==> src/rtl/uart_arb_pkg.sv <==
// Shared definitions for the UART transmit arbiter: FSM encoding and defaults.
package uart_arb_pkg;

    localparam int DEFAULT_NUM_REQ          = 3;
    localparam int DEFAULT_LOCK_TIMEOUT_27M = 27000;   // 1 ms at 27 MHz

    localparam logic [1:0] ST_IDLE = 2'd0;
    localparam logic [1:0] ST_SEND = 2'd1;
    localparam logic [1:0] ST_WAIT = 2'd2;
    localparam logic [1:0] ST_HOLD = 2'd3;

    typedef enum logic [1:0] {
        IDLE = ST_IDLE,
        SEND = ST_SEND,
        WAIT = ST_WAIT,
        HOLD = ST_HOLD
    } arb_state_t;

endpackage

==> src/rtl/uart_tx_arbiter_rr_pick.sv <==
// Combinational round-robin encoder: first set request at or after ptr, wrapping.
module rr_pick #(
    parameter int NUM_REQ = 3,
    parameter int IW      = $clog2(NUM_REQ)
) (
    input  logic [NUM_REQ-1:0] req,
    input  logic [IW-1:0]      ptr,
    output logic               hit,
    output logic [IW-1:0]      index
);

    function automatic logic [IW-1:0] wrap(input logic [IW-1:0] p, input int off);
        int s;
        s = (int'(p) + off) % NUM_REQ;
        return IW'(s);
    endfunction

    // Scan from the farthest candidate back to ptr so the nearest hit is written last.
    always_comb begin
        hit   = 1'b0;
        index = '0;
        for (int i = NUM_REQ - 1; i >= 0; i--) begin
            if (req[wrap(ptr, i)]) begin
                hit   = 1'b1;
                index = wrap(ptr, i);
            end
        end
    end

endmodule

==> src/rtl/uart_tx_arbiter.sv <==
// Grants the single UART transmitter to one requester for a whole packet,
// strobing the UART once per byte and waiting for its done pulse.
module uart_tx_arbiter
    import uart_arb_pkg::*;
#(
    parameter int NUM_REQ      = DEFAULT_NUM_REQ,
    parameter int LOCK_TIMEOUT = DEFAULT_LOCK_TIMEOUT_27M
) (
    input  logic                       clk,
    input  logic                       reset,
    input  logic [NUM_REQ-1:0]         req_valid,
    input  logic [8*NUM_REQ-1:0]       req_data,
    input  logic [NUM_REQ-1:0]         req_last,
    output logic [NUM_REQ-1:0]         req_ready,
    output logic [7:0]                 uart_tx_data,
    output logic                       uart_tx_start,
    input  logic                       uart_tx_done,
    output logic [$clog2(NUM_REQ)-1:0] owner,
    output logic                       busy,
    output logic                       lock_timeout
);

    localparam int IW = $clog2(NUM_REQ);
    // A timeout of 1 still needs a one-bit counter.
    localparam int CW = (LOCK_TIMEOUT > 1) ? $clog2(LOCK_TIMEOUT) : 1;
    localparam logic [CW-1:0] CNT_LAST = CW'(LOCK_TIMEOUT - 1);

    arb_state_t    state, state_n;
    logic [IW-1:0] rr_ptr;
    logic [IW-1:0] pick_idx;
    logic [IW-1:0] owner_inc;
    logic [IW-1:0] src;
    logic          pick_hit;
    logic          last_r;
    logic [CW-1:0] stall_cnt;
    logic          load;      // capture byte/last from src
    logic          grant;     // new owner taken from the round-robin pick
    logic          rr_adv;    // move rr_ptr past the current owner
    logic          cnt_clr;

    rr_pick #(
        .NUM_REQ (NUM_REQ),
        .IW      (IW)
    ) u_pick (
        .req   (req_valid),
        .ptr   (rr_ptr),
        .hit   (pick_hit),
        .index (pick_idx)
    );

    assign owner_inc = (owner == IW'(NUM_REQ - 1)) ? '0 : owner + IW'(1);
    assign src       = grant ? pick_idx : owner;
    assign busy      = (state != IDLE);

    // State register.
    always_ff @(posedge clk or posedge reset) begin
        if (reset) state <= IDLE;
        else       state <= state_n;
    end

    // Next state, per-cycle strobes and datapath enables.
    always_comb begin
        state_n       = state;
        load          = 1'b0;
        grant         = 1'b0;
        rr_adv        = 1'b0;
        cnt_clr       = 1'b0;
        uart_tx_start = 1'b0;
        req_ready     = '0;
        lock_timeout  = 1'b0;
        case (state)
            IDLE: begin
                if (pick_hit) begin
                    grant   = 1'b1;
                    load    = 1'b1;
                    state_n = SEND;
                end
            end
            SEND: begin
                uart_tx_start    = 1'b1;
                req_ready[owner] = 1'b1;
                state_n          = WAIT;
            end
            WAIT: begin
                if (uart_tx_done) begin
                    if (last_r) begin
                        rr_adv  = 1'b1;
                        state_n = IDLE;
                    end else if (req_valid[owner]) begin
                        load    = 1'b1;
                        state_n = SEND;
                    end else begin
                        cnt_clr = 1'b1;
                        state_n = HOLD;
                    end
                end
            end
            HOLD: begin
                // The lock is kept: nobody else is considered until the owner
                // resumes or its stall runs out.
                if (req_valid[owner]) begin
                    load    = 1'b1;
                    state_n = SEND;
                end else if (stall_cnt == CNT_LAST) begin
                    lock_timeout = 1'b1;
                    rr_adv       = 1'b1;
                    state_n      = IDLE;
                end
            end
            default: state_n = IDLE;
        endcase
    end

    // Owner, byte register, round-robin pointer and saturating stall counter.
    always_ff @(posedge clk or posedge reset) begin
        if (reset) begin
            owner        <= '0;
            uart_tx_data <= 8'h00;
            last_r       <= 1'b0;
            rr_ptr       <= '0;
            stall_cnt    <= '0;
        end else begin
            if (grant) owner <= pick_idx;
            if (load) begin
                uart_tx_data <= req_data[8*src +: 8];
                last_r       <= req_last[src];
            end
            if (rr_adv) rr_ptr <= owner_inc;
            if (cnt_clr)
                stall_cnt <= '0;
            else if (state == HOLD && stall_cnt != '1)
                stall_cnt <= stall_cnt + CW'(1);
        end
    end

endmodule

==> config.mk <==
export PLATFORM = asap7
export DESIGN_NAME = uart_tx_arbiter
export DESIGN_NICKNAME = d
export VERILOG_FILES = /design/src/rtl/uart_arb_pkg.sv /design/src/rtl/uart_tx_arbiter_rr_pick.sv /design/src/rtl/uart_tx_arbiter.sv
export SDC_FILE = /design/constraint.sdc
export NUM_CORES = 1
export LEC_CHECK = 0
export BUFFER_PORTS_ARGS = -buffer_cell BUFx2_ASAP7_75t_R
export CORE_MARGIN = 2.5
export CORE_UTILIZATION = 60
export CORNER = TC
export CTS_BUF_LIST = BUFx8_ASAP7_75t_R
export CTS_CLUSTER_DIAMETER = 10
export DETAILED_ROUTE_END_ITERATION = 10
export GPL_TIMING_DRIVEN = 0
export PLACE_DENSITY = 0.87
export SYNTH_ARGS = -nofsm -noshare
export SYNTH_HDL_FRONTEND = slang
export SYNTH_SLANG_ARGS = --single-unit
==> constraint.sdc <==
# times in ps, capacitances in fF
create_clock -name clk -period 480 [get_ports clk]
set_clock_uncertainty 5 [all_clocks]
set_input_delay 96 -clock clk [delete_from_list [all_inputs] [get_ports clk]]
set_output_delay 96 -clock clk [all_outputs]
set_load 0.5 [all_outputs]
==> flow_summary.ini, run 1 <==
[sta]
layout_setup_ws_ps = 89.36
fin_crit_ps = 390.6
fmaxAchievable_mhz = 2560
slew_headroom = 0.2115
worst_slew_pin_slew_ps = 252.3
setup_viol = 0
rsz0062_at_grt = false
final_hold_viol_count = 0
finalMaxSlewViolations = 0
finalCritPeriodShare = 0.8138
tns_ps = 0

[clock_tree]
cts_tree = done
clk_latency_ps = 46
cts_setup_buffers = 0
htreeDepth = 2
cts_num_sinks = 30
clockRootBuffer = BUFx8
clk_pin_slew_ps = 13
cts_hold_buf = 0
cts_buffer_depth = 2
cts_resized = 0
cts-buffers-inserted = 5

[route]
viasPerCell = 6.593
vias = 2136
post_drt_wl_per_cell_um = 1.846
ant_nets = 0
wirelength_um = 598
dr.pass1.iters = 4
dr.first_iter.drc_count = 99
post-route-drc-count = 0

[floorplan]
num_rows = 23
die_w_um = 11.65
die-height_um = 11.65
core_area_um2 = 40.91
die_area_um2 = 135.8
io-pin-count = 49
start_util = 0.6493

[final_layout]
diodes = 0
final_common_cell = BUFx2
fill_cells = 216
drive_above_1_share = 0.3237
layout.cells.non_filler = 324
final_cell_mix = BUFx2 (50), DFFASRHQNx1 (30), TIEHIx1 (30), INVx1 (24), AO21x1 (23)
design_area_um2 = 33.64
fin_nets = 311
area_growth_pct = 26.62

[setup_path]
cp-start-kind = flip-flop
worstPathArrival_ps = 290
required_ps = 379
crit_type = reg -> out
cp-end-kind = output port
slowest_stage = DFFASRHQNx1
crit_fanout = 8
path_cells = OR3x2, NOR2x1, AND5x1, AND3x1, BUFx2
critPathMaxStageDelay_ps = 73

[logic_synthesis]
yosysWarnings = 1
synth_flop_cell = DFFASRHQNx1
async_flop_share = 1.000
yosysSeqAreaShare = 0.4281
synth_area_um2 = 26.57
synth-seq-cells = 30
synthesis.instances = 194
synth.distinct_cells = 35
syn_avg_cell_area_um2 = 0.1369

[power_and_ir_drop]
vdd_ir_drop_max_mv = 4.487
power_mw = 0.3671
p_leak_nw = 23.15
power_density_mw_per_mm2 = 10910

[grt]
gr-max-usage-layer = M2
grt_max_degree = 31
grt_pass1_vias = 1970
use_m3 = 0.09481
grt_overflow_total = 0
use_m2 = 0.09589
grt_pass1_wl_um = 932
use_m4 = 0.05820
grt_usage = 0.05333

[status]
status = finished clean

[placement]
placedInstanceArea_um2 = 32.67
dpl_worst_slack_ps = 120.7
gp_congestion = 0.5322
dp_cells = 317
dpl.hpwl_um = 477
port_buffers = 48

[run]
cap_viol_max_count = 0

[hold_path]
min_path_type = reg -> reg
==> final timing paths <==
| path | from | endpoint | slack, ps | depth (start not counted) |
|---|---|---|---|---|
| max in group asynchronous | reset | rr_ptr[1]$_DFFE_PP0P_ | 321 | 2 |
| worst min-delay path | stall_cnt[14]$_DFFE_PP0P_ | stall_cnt[14]$_DFFE_PP0P_ | 63 | 1 |
| worst min register to register | stall_cnt[14]$_DFFE_PP0P_ | stall_cnt[14]$_DFFE_PP0P_ | 63 | 1 |
| worst max-delay path | stall_cnt[0]$_DFFE_PP0P_ | lock_timeout | 89 | 5 |
| min in group asynchronous | reset | uart_tx_data[6]$_DFFE_PP0P_ | 108 | 2 |
| worst max register to register | stall_cnt[0]$_DFFE_PP0P_ | stall_cnt[14]$_DFFE_PP0P_ | 161 | 6 |
==> power by group <==
part	switching, mW	internal, mW	leakage [nW]
logic	0.0980	0.0922	17.2
clock network	0.0243	0.0361	1.24
registers	0.0210	0.0955	4.73
==> logic make-up (layout without fill, tap and decap cells) <==
| family | count (synthesis) | after routing | share of synthesized area |
|---|---|---|---|
| AND/OR/NAND/NOR | 79 | 79 | 0.2816 |
| AO/OA/AOI/OAI | 49 | 49 | 0.2025 |
| buffers and inverters | 31 | 86 | 0.06092 |
| flip-flops | 30 | 30 | 0.4281 |
| XOR/XNOR | 4 | 4 | 0.02525 |
| other | 1 | 30 | 0.001647 |
==> state kept, by name, summed over array words and instances, names as in the netlist <==
name,count
stall_cnt,15
uart_tx_data,8
owner,2
rr_ptr,2
state,2
last_r,1
==> metrics by stage <==
stage,util,hold WS (ps)
floorplan,-,56.87
global placement,0.7986,60.44
detailed placement,0.7986,60.65
CTS,0.8222,60.77
global route,0.8222,63.60
finish,0.8222,63.16
==> cells in the mapped netlist, types with 4 or more instances <==
cell / n / area share
AND2x2: 7 / 0.023
AND3x1: 22 / 0.072
AND4x1: 9 / 0.035
AO21x1: 23 / 0.076
AO221x1: 9 / 0.049
DFFASRHQNx1: 30 / 0.43
INVx1: 22 / 0.036
NAND2x1: 11 / 0.036
NOR2x1: 5 / 0.016
OA211x2: 5 / 0.022
OAI21x1: 4 / 0.018
OR3x1: 7 / 0.023
==> layout make-up <==
| cell class | instances | area (um^2) | area share |
|---|---|---|---|
| repair buffers | 48 | 3.499 | 0.1040 |
| tie cells | 30 | 1.312 | 0.03901 |
| inverters | 26 | 1.210 | 0.03598 |
| clock buffers | 5 | 0.8748 | 0.02601 |
| plain buffers | 5 | 0.4082 | 0.01214 |
| clock inverters | 2 | 0.08748 | 0.002601 |
| well taps | 46 | 1.341 | 0.03988 |
| multi-input cells | 132 | 13.53 | 0.4023 |
| flip-flops and latches | 30 | 11.37 | 0.3381 |
==> routing by layer <==
layer  up-vias  routed length, um
M3         160                259
M1         833                  -
M4          22                128
M6           0                  0
M7           -                  0
M2        1121                186
M5           0                 24
==> worst max-delay path, delay by kind of cell (launching register included) <==
| family | cells | cell delay (ps) |
|---|---|---|
| buffers and inverters | 1 | 18 |
| flip-flops | 1 | 73 |
| AND/OR/NAND/NOR | 4 | 151 |
(Power assumes the default switching activity.)
==> inputs of run 2 (changes only) <==
--- a/config.mk
+++ b/config.mk
@@ -5,15 +5,16 @@
 export SDC_FILE = /design/constraint.sdc
 export NUM_CORES = 1
 export LEC_CHECK = 0
+export ABC_AREA = 1
 export BUFFER_PORTS_ARGS = -buffer_cell BUFx2_ASAP7_75t_R
 export CORE_MARGIN = 2.5
-export CORE_UTILIZATION = 60
+export CORE_UTILIZATION = 53
 export CORNER = TC
 export CTS_BUF_LIST = BUFx8_ASAP7_75t_R
 export CTS_CLUSTER_DIAMETER = 10
 export DETAILED_ROUTE_END_ITERATION = 10
 export GPL_TIMING_DRIVEN = 0
-export PLACE_DENSITY = 0.87
+export PLACE_DENSITY = 0.79
 export SYNTH_ARGS = -nofsm -noshare
 export SYNTH_HDL_FRONTEND = slang
 export SYNTH_SLANG_ARGS = --single-unit
==> constraint.sdc (replaced) <==
# times in ps, capacitances in fF
create_clock -name clk -period 340 [get_ports clk]
set_clock_uncertainty 5 [all_clocks]
set_input_delay 68 -clock clk [delete_from_list [all_inputs] [get_ports clk]]
set_output_delay 68 -clock clk [all_outputs]
set_load 0.5 [all_outputs]
==> run 2 against run 1 <==
Synthesized cell count increased by 64%; final cell count rose by 47%; global-route usage shrank 0.12 points; largest power group unchanged; synthesized area is 46% higher; utilization down 13 points; first-iteration DRC count fell by 13%; highest routed layer unchanged; register-to-register slack got worse by 150 ps; die area is 35% higher; non-clock buffer count up 18; sequential power is 53% higher.
==> flow_summary.ini, run 2 <==
[power_and_ir_drop]
power_density_mw_per_mm2 = 18050
power_mw = 0.8591
vdd_ir_drop_max_mv = 4.797
p_leak_nw = 35.08

[clock_tree]
clk_latency_ps = 46
clockRootBuffer = BUFx8
cts_tree = done
cts_hold_buf = 0
clk_pin_slew_ps = 14
cts_num_sinks = 30
cts-buffers-inserted = 5
htreeDepth = 2
cts_buffer_depth = 2

[sta]
final_hold_viol_count = 0
finalCritPeriodShare = 0.9820
setup_viol = 0
fmaxAchievable_mhz = 2995
worst_slew_pin_slew_ps = 253.2
layout_setup_ws_ps = 6.121
fin_crit_ps = 333.9
slew_headroom = 0.2089
finalMaxSlewViolations = 0

[setup_path]
required_ps = 267
cp-start-kind = flip-flop
worstPathArrival_ps = 261
crit_type = reg -> out
cp-end-kind = output port
crit_fanout = 4

[final_layout]
largest-register = stall_cnt
diodes = 0
design_area_um2 = 47.59
area_growth_pct = 23.03
largest_register_ffs = 15
layout.cells.non_filler = 476
fin_nets = 448
final_common_cell = INVx1
final_cell_mix = INVx1 (65), AOI21x1 (58), BUFx2 (50), OAI21x1 (35)
drive_above_1_share = 0.3125
top_regs = stall_cnt: 15 flops, uart_tx_data: 8 flops

[logic_synthesis]
yosysWarnings = 1
synth.distinct_cells = 31
synthesis.instances = 319
synth_area_um2 = 38.68
yosysTopAreaCell = DFFASRHQNx1
synth_flop_cell = DFFASRHQNx1
synth-seq-cells = 30
yosysSeqAreaShare = 0.2940
async_flop_share = 1.000
synth_top_area_frac = 0.2940
yosys-top-cells-area = DFFASRHQNx1 (29%), AOI21x1 (17%), OAI21x1 (11%), INVx1 (7.4%), NOR2x1 (5.4%)
synth_common_cells = INVx1 (65), AOI21x1 (58), OAI21x1 (35), DFFASRHQNx1 (30), NOR2x1 (24)
syn_avg_cell_area_um2 = 0.1213
yosysMostFrequentCell = INVx1

[placement]
dpl_worst_slack_ps = -24.46
placedInstanceArea_um2 = 45.20
gp_congestion = 0.5532
port_buffers = 48
dp_cells = 456
dpl.hpwl_um = 624.4

[route]
dr.first_iter.drc_count = 86
ant_nets = 0
dr.pass1.iters = 2
wirelength_um = 762
viasPerCell = 5.922
vias = 2819
post_drt_wl_per_cell_um = 1.601
post-route-drc-count = 0

[floorplan]
start_util = 0.5633
die-height_um = 13.54
num_rows = 30
io-pin-count = 49
die_area_um2 = 183.4
core_area_um2 = 68.67
die_w_um = 13.54

[grt]
grt_max_degree = 31
grt_pass1_wl_um = 1269
grt_usage = 0.05216
grt_overflow_total = 0
grt_pass1_vias = 2731

[status]
status = finished clean

[run]
cap_viol_max_count = 0

[hold_path]
min_path_type = in -> reg
==> run 2: cell types whose count changed in the layout (fill, tap and decap cells not counted), moves of 5 or more <==
| cell | delta |
|---|---|
| AND2x2 | +13 |
| AND3x1 | -10 |
| AND4x1 | -9 |
| AO21x1 | -20 |
| AO221x1 | -8 |
| AOI21x1 | +55 |
| BUFx3 | +14 |
| INVx1 | +41 |
| NAND2x1 | +5 |
| NAND2x2 | +7 |
| NOR2x1 | +19 |
| OA211x2 | -5 |
| OAI21x1 | +31 |
==> run 2: what timing repair did <==
| item | 4_1_cts | 5_1_grt |
|---|---|---|
| gates cloned | 0 | 0 |
| setup buffers | 4 | 8 |
| resized for setup | 0 | 4 |
| pin swaps | 2 | 2 |
| hold endpoints to repair | 0 | 0 |
| setup endpoints to repair | 11 | 22 |
==> run 2: path summary, 6_finish.rpt <==
path / startpoint / to / slack (ps) / depth (start not counted)
max in group asynchronous: reset / stall_cnt[12]$_DFFE_PP0P_ / 207 / 2
min reg2reg: stall_cnt[1]$_DFFE_PP0P_ / stall_cnt[1]$_DFFE_PP0P_ / 59 / 1
max reg2reg: stall_cnt[0]$_DFFE_PP0P_ / stall_cnt[1]$_DFFE_PP0P_ / 15 / 10
min: req_last[2] / last_r$_DFFE_PP0P_ / 54 / 5
max: owner[1]$_DFF_PP0_ / lock_timeout / 6 / 6
min in group asynchronous: reset / stall_cnt[5]$_DFFE_PP0P_ / 80 / 2
==> run 2: area by class of cell <==
| cell class | instances | area, um^2 |
|---|---|---|
| tie | 30 | 1.312 |
| sequential | 30 | 11.37 |
| buffer | 11 | 1.166 |
| clock inverter | 2 | 0.1021 |
| timing repair buffer | 60 | 4.549 |
| fill | 397 | 21.08 |
| inverter | 68 | 3.033 |
| multi-input combinational | 209 | 23.26 |
| clock buffer | 6 | 1.050 |
| tap | 60 | 1.750 |
==> run 2: metal layers <==
layer | global-route usage | up-vias | routed length, um
M1 | - | 1176 | -
M2 | 0.1056 | 1471 | 269
M3 | 0.1018 | 139 | 367
M4 | 0.02909 | 33 | 87
M5 | 0.01827 | 0 | 38
M6 | 0 | 0 | 0
M7 | 0 | - | 0
==> run 2: logic make-up after synthesis <==
kind of cell              count (synthesis)  share of synthesized area
AOI/OAI and AO/OA                       106                     0.3215
xor gates and xnor gates                  6                    0.02488
buffers and inverters                    79                     0.1082
DFF                                      30                     0.2940
other                                     1                   0.001131
and+or+nand+nor                          97                     0.2503
==> run 2: critical path, stage by stage, from the launching register on <==
cell and delay (ps):
DFFASRHQNx1 68, BUFx3 27, OR3x1 31, AND3x4 28, AND2x4 21, AND2x2 20
BUFx2 18
==> run 2: stage by stage <==
step	setup TNS [ps]	util	hold slack, ps
after global routing	-1.434	0.6930	54.61
after CTS	-4.939	0.6800	54.49
after detailed placement	-263.7	0.6582	59.11
final	0	0.6930	54.36
after global placement	-228.1	0.6582	57.74
after floorplan	0	-	56.14
==> run 2: where the power goes <==
part / switching (mW) / total [mW] / internal [mW]
sequential: 0.0307 / 0.178 / 0.148
clock: 0.0370 / 0.0979 / 0.0609
combinational: 0.344 / 0.583 / 0.238
total: 0.412 / 0.859 / 0.447
==> inputs of run 3 (changes only) <==
--- a/config.mk
+++ b/config.mk
@@ -5,10 +5,9 @@
 export SDC_FILE = /design/constraint.sdc
 export NUM_CORES = 1
 export LEC_CHECK = 0
-export ABC_AREA = 1
 export BUFFER_PORTS_ARGS = -buffer_cell BUFx2_ASAP7_75t_R
 export CORE_MARGIN = 2.5
-export CORE_UTILIZATION = 53
+export CORE_UTILIZATION = 51
 export CORNER = TC
 export CTS_BUF_LIST = BUFx8_ASAP7_75t_R
 export CTS_CLUSTER_DIAMETER = 10
==> run 3 against run 2 <==
Global-route usage about the same; first-iteration DRC count decreased by 33%; register-to-register slack barely moved; clock-buffer cell count stayed put; wire length down 17%; clock power about the same; sequential cell count stayed put; worst setup slack gained 0.25 ps; utilization increased by 4.6 points; fmax barely moved; largest power group unchanged.
==> flow_summary.ini, run 3 (synthesis results as in run 1) <==
[status]
status = finished clean

[route]
post-route-drc-count = 0
vias = 2251
viasPerCell = 6.525
wirelength_um = 631
dr.first_iter.drc_count = 58
dr.pass1.iters = 3
ant_nets = 0
post_drt_wl_per_cell_um = 1.829

[setup_path]
cp-start-kind = flip-flop
critPathMaxStageDelay_ps = 64
crit_start = stall_cnt[13]$_DFFE_PP0P_
crit_type = reg -> out
required_ps = 267
crit_buf_inv = 1
cp_top_family = simple AND/OR/NAND/NOR gates
slowest_stage = DFFASRHQNx1
rrSetupSlack_ps = 15
worstPathArrival_ps = 261
rr_startpoint = stall_cnt[1]$_DFFE_PP0P_
path_cells = NOR2x1, AND5x1, AND5x2, AND3x1, BUFx3
cp-end-kind = output port
crit_fanout = 4

[floorplan]
die_area_um2 = 149.3
die-height_um = 12.22
core_area_um2 = 48.11
num_rows = 25
start_util = 0.5521
io-pin-count = 49
die_w_um = 12.22

[power_and_ir_drop]
vdd_ir_drop_max_mv = 3.435
power_density_mw_per_mm2 = 15750
p_leak_nw = 26.12

[placement]
port_buffers = 48
dpl.hpwl_um = 475.4
gp_congestion = 0.5447
placedInstanceArea_um2 = 32.79

[final_layout]
diodes = 0
top_regs = stall_cnt: 15 flops, uart_tx_data: 8 flops
largest_register_ffs = 15
drive_above_1_share = 0.3729
final_cell_mix = BUFx2 (49), DFFASRHQNx1 (30), TIEHIx1 (30), AO21x1 (23)
area_growth_pct = 33.92
final_common_cell = BUFx2
fin_nets = 327
largest-register = stall_cnt
design_area_um2 = 35.58

[sta]
finalMaxSlewViolations = 0
setup_viol = 0
finalCritPeriodShare = 0.9813
slew_headroom = 0.1935
hold_ws_ps = 49.83
final_hold_viol_count = 0
tns_ps = 0
worst_slew_pin_slew_ps = 258.1
rsz0062_at_grt = true
fmaxAchievable_mhz = 2997
fin_crit_ps = 333.6

[hold_path]
min_path_type = in -> reg
hp-start = uart_tx_done

[clock_tree]
clk_pin_slew_ps = 14
cts_num_sinks = 30
cts_buffer_depth = 2
cts-buffers-inserted = 5
clk_latency_ps = 47
htreeDepth = 2
clockRootBuffer = BUFx8
cts_tree = done

[run]
cap_viol_max_count = 0

[grt]
grt_max_degree = 31
grt_pass1_wl_um = 1021
grt_pass1_vias = 2127
grt_usage = 0.05205
grt_overflow_total = 0
-- run 3: final timing paths --
path	end	cells past startpoint
min	state[1]$_DFFE_PP0P_	3
max reg2reg	stall_cnt[8]$_DFFE_PP0P_	7
min in group asynchronous	stall_cnt[7]$_DFFE_PP0P_	2
max in group asynchronous	state[0]$_DFFE_PP0P_	2
max	lock_timeout	5
min reg2reg	uart_tx_data[3]$_DFFE_PP0P_	2
-- run 3: repair_timing --
action,in CTS,in global routing
hold buffers,0,0
setup endpoints to repair,1,1
resized for setup,1,1
pin swaps,2,4
setup buffers,12,4
-- run 3: power breakdown --
| part | switching (mW) | total [mW] | internal, mW |
|---|---|---|---|
| Sequential | 0.0224 | 0.157 | 0.135 |
| Clock | 0.0393 | 0.101 | 0.0620 |
| Combinational | 0.153 | 0.302 | 0.149 |
-- run 3: stage by stage --
stage,power (mW),utilization,setup WS (ps),instances
global placement,0.4329,0.6815,24.32,321
CTS,0.5505,0.7318,3.637,341
detailed placement,0.4351,0.6815,22.58,321
global route,0.5826,0.7394,-0.5560,345
finish,0.5602,0.7394,6.373,345
floorplan,0.3772,-,35.39,223
-- run 3: cell type report --
cell class / instances / area, um^2
Sequential cell: 30 / 11.37
Inverter: 26 / 1.210
Clock inverter: 2 / 0.1458
Fill cell: 267 / 12.54
Tap cell: 50 / 1.458
Tie cell: 30 / 1.312
Timing Repair Buffer: 64 / 4.913
Buffer: 5 / 0.4082
Multi-Input combinational cell: 132 / 13.71
Clock buffer: 6 / 1.050
-- run 3: tightest hold or removal path, cell delays in order --
cell     delay (ps)
BUFx2            17
AO21x1           20
AOI21x1           9
-- run 3: layer usage --
layer / part of all wire / track usage / wire length, um / up-vias
M7: 0 / 0 / 0 / -
M6: 0 / 0 / 0 / 0
M5: 0.063 / 0.02387 / 40 / 0
M4: 0.14 / 0.03910 / 89 / 30
M3: 0.47 / 0.1001 / 297 / 137
M2: 0.32 / 0.09320 / 203 / 1220
M1: - / - / - / 864
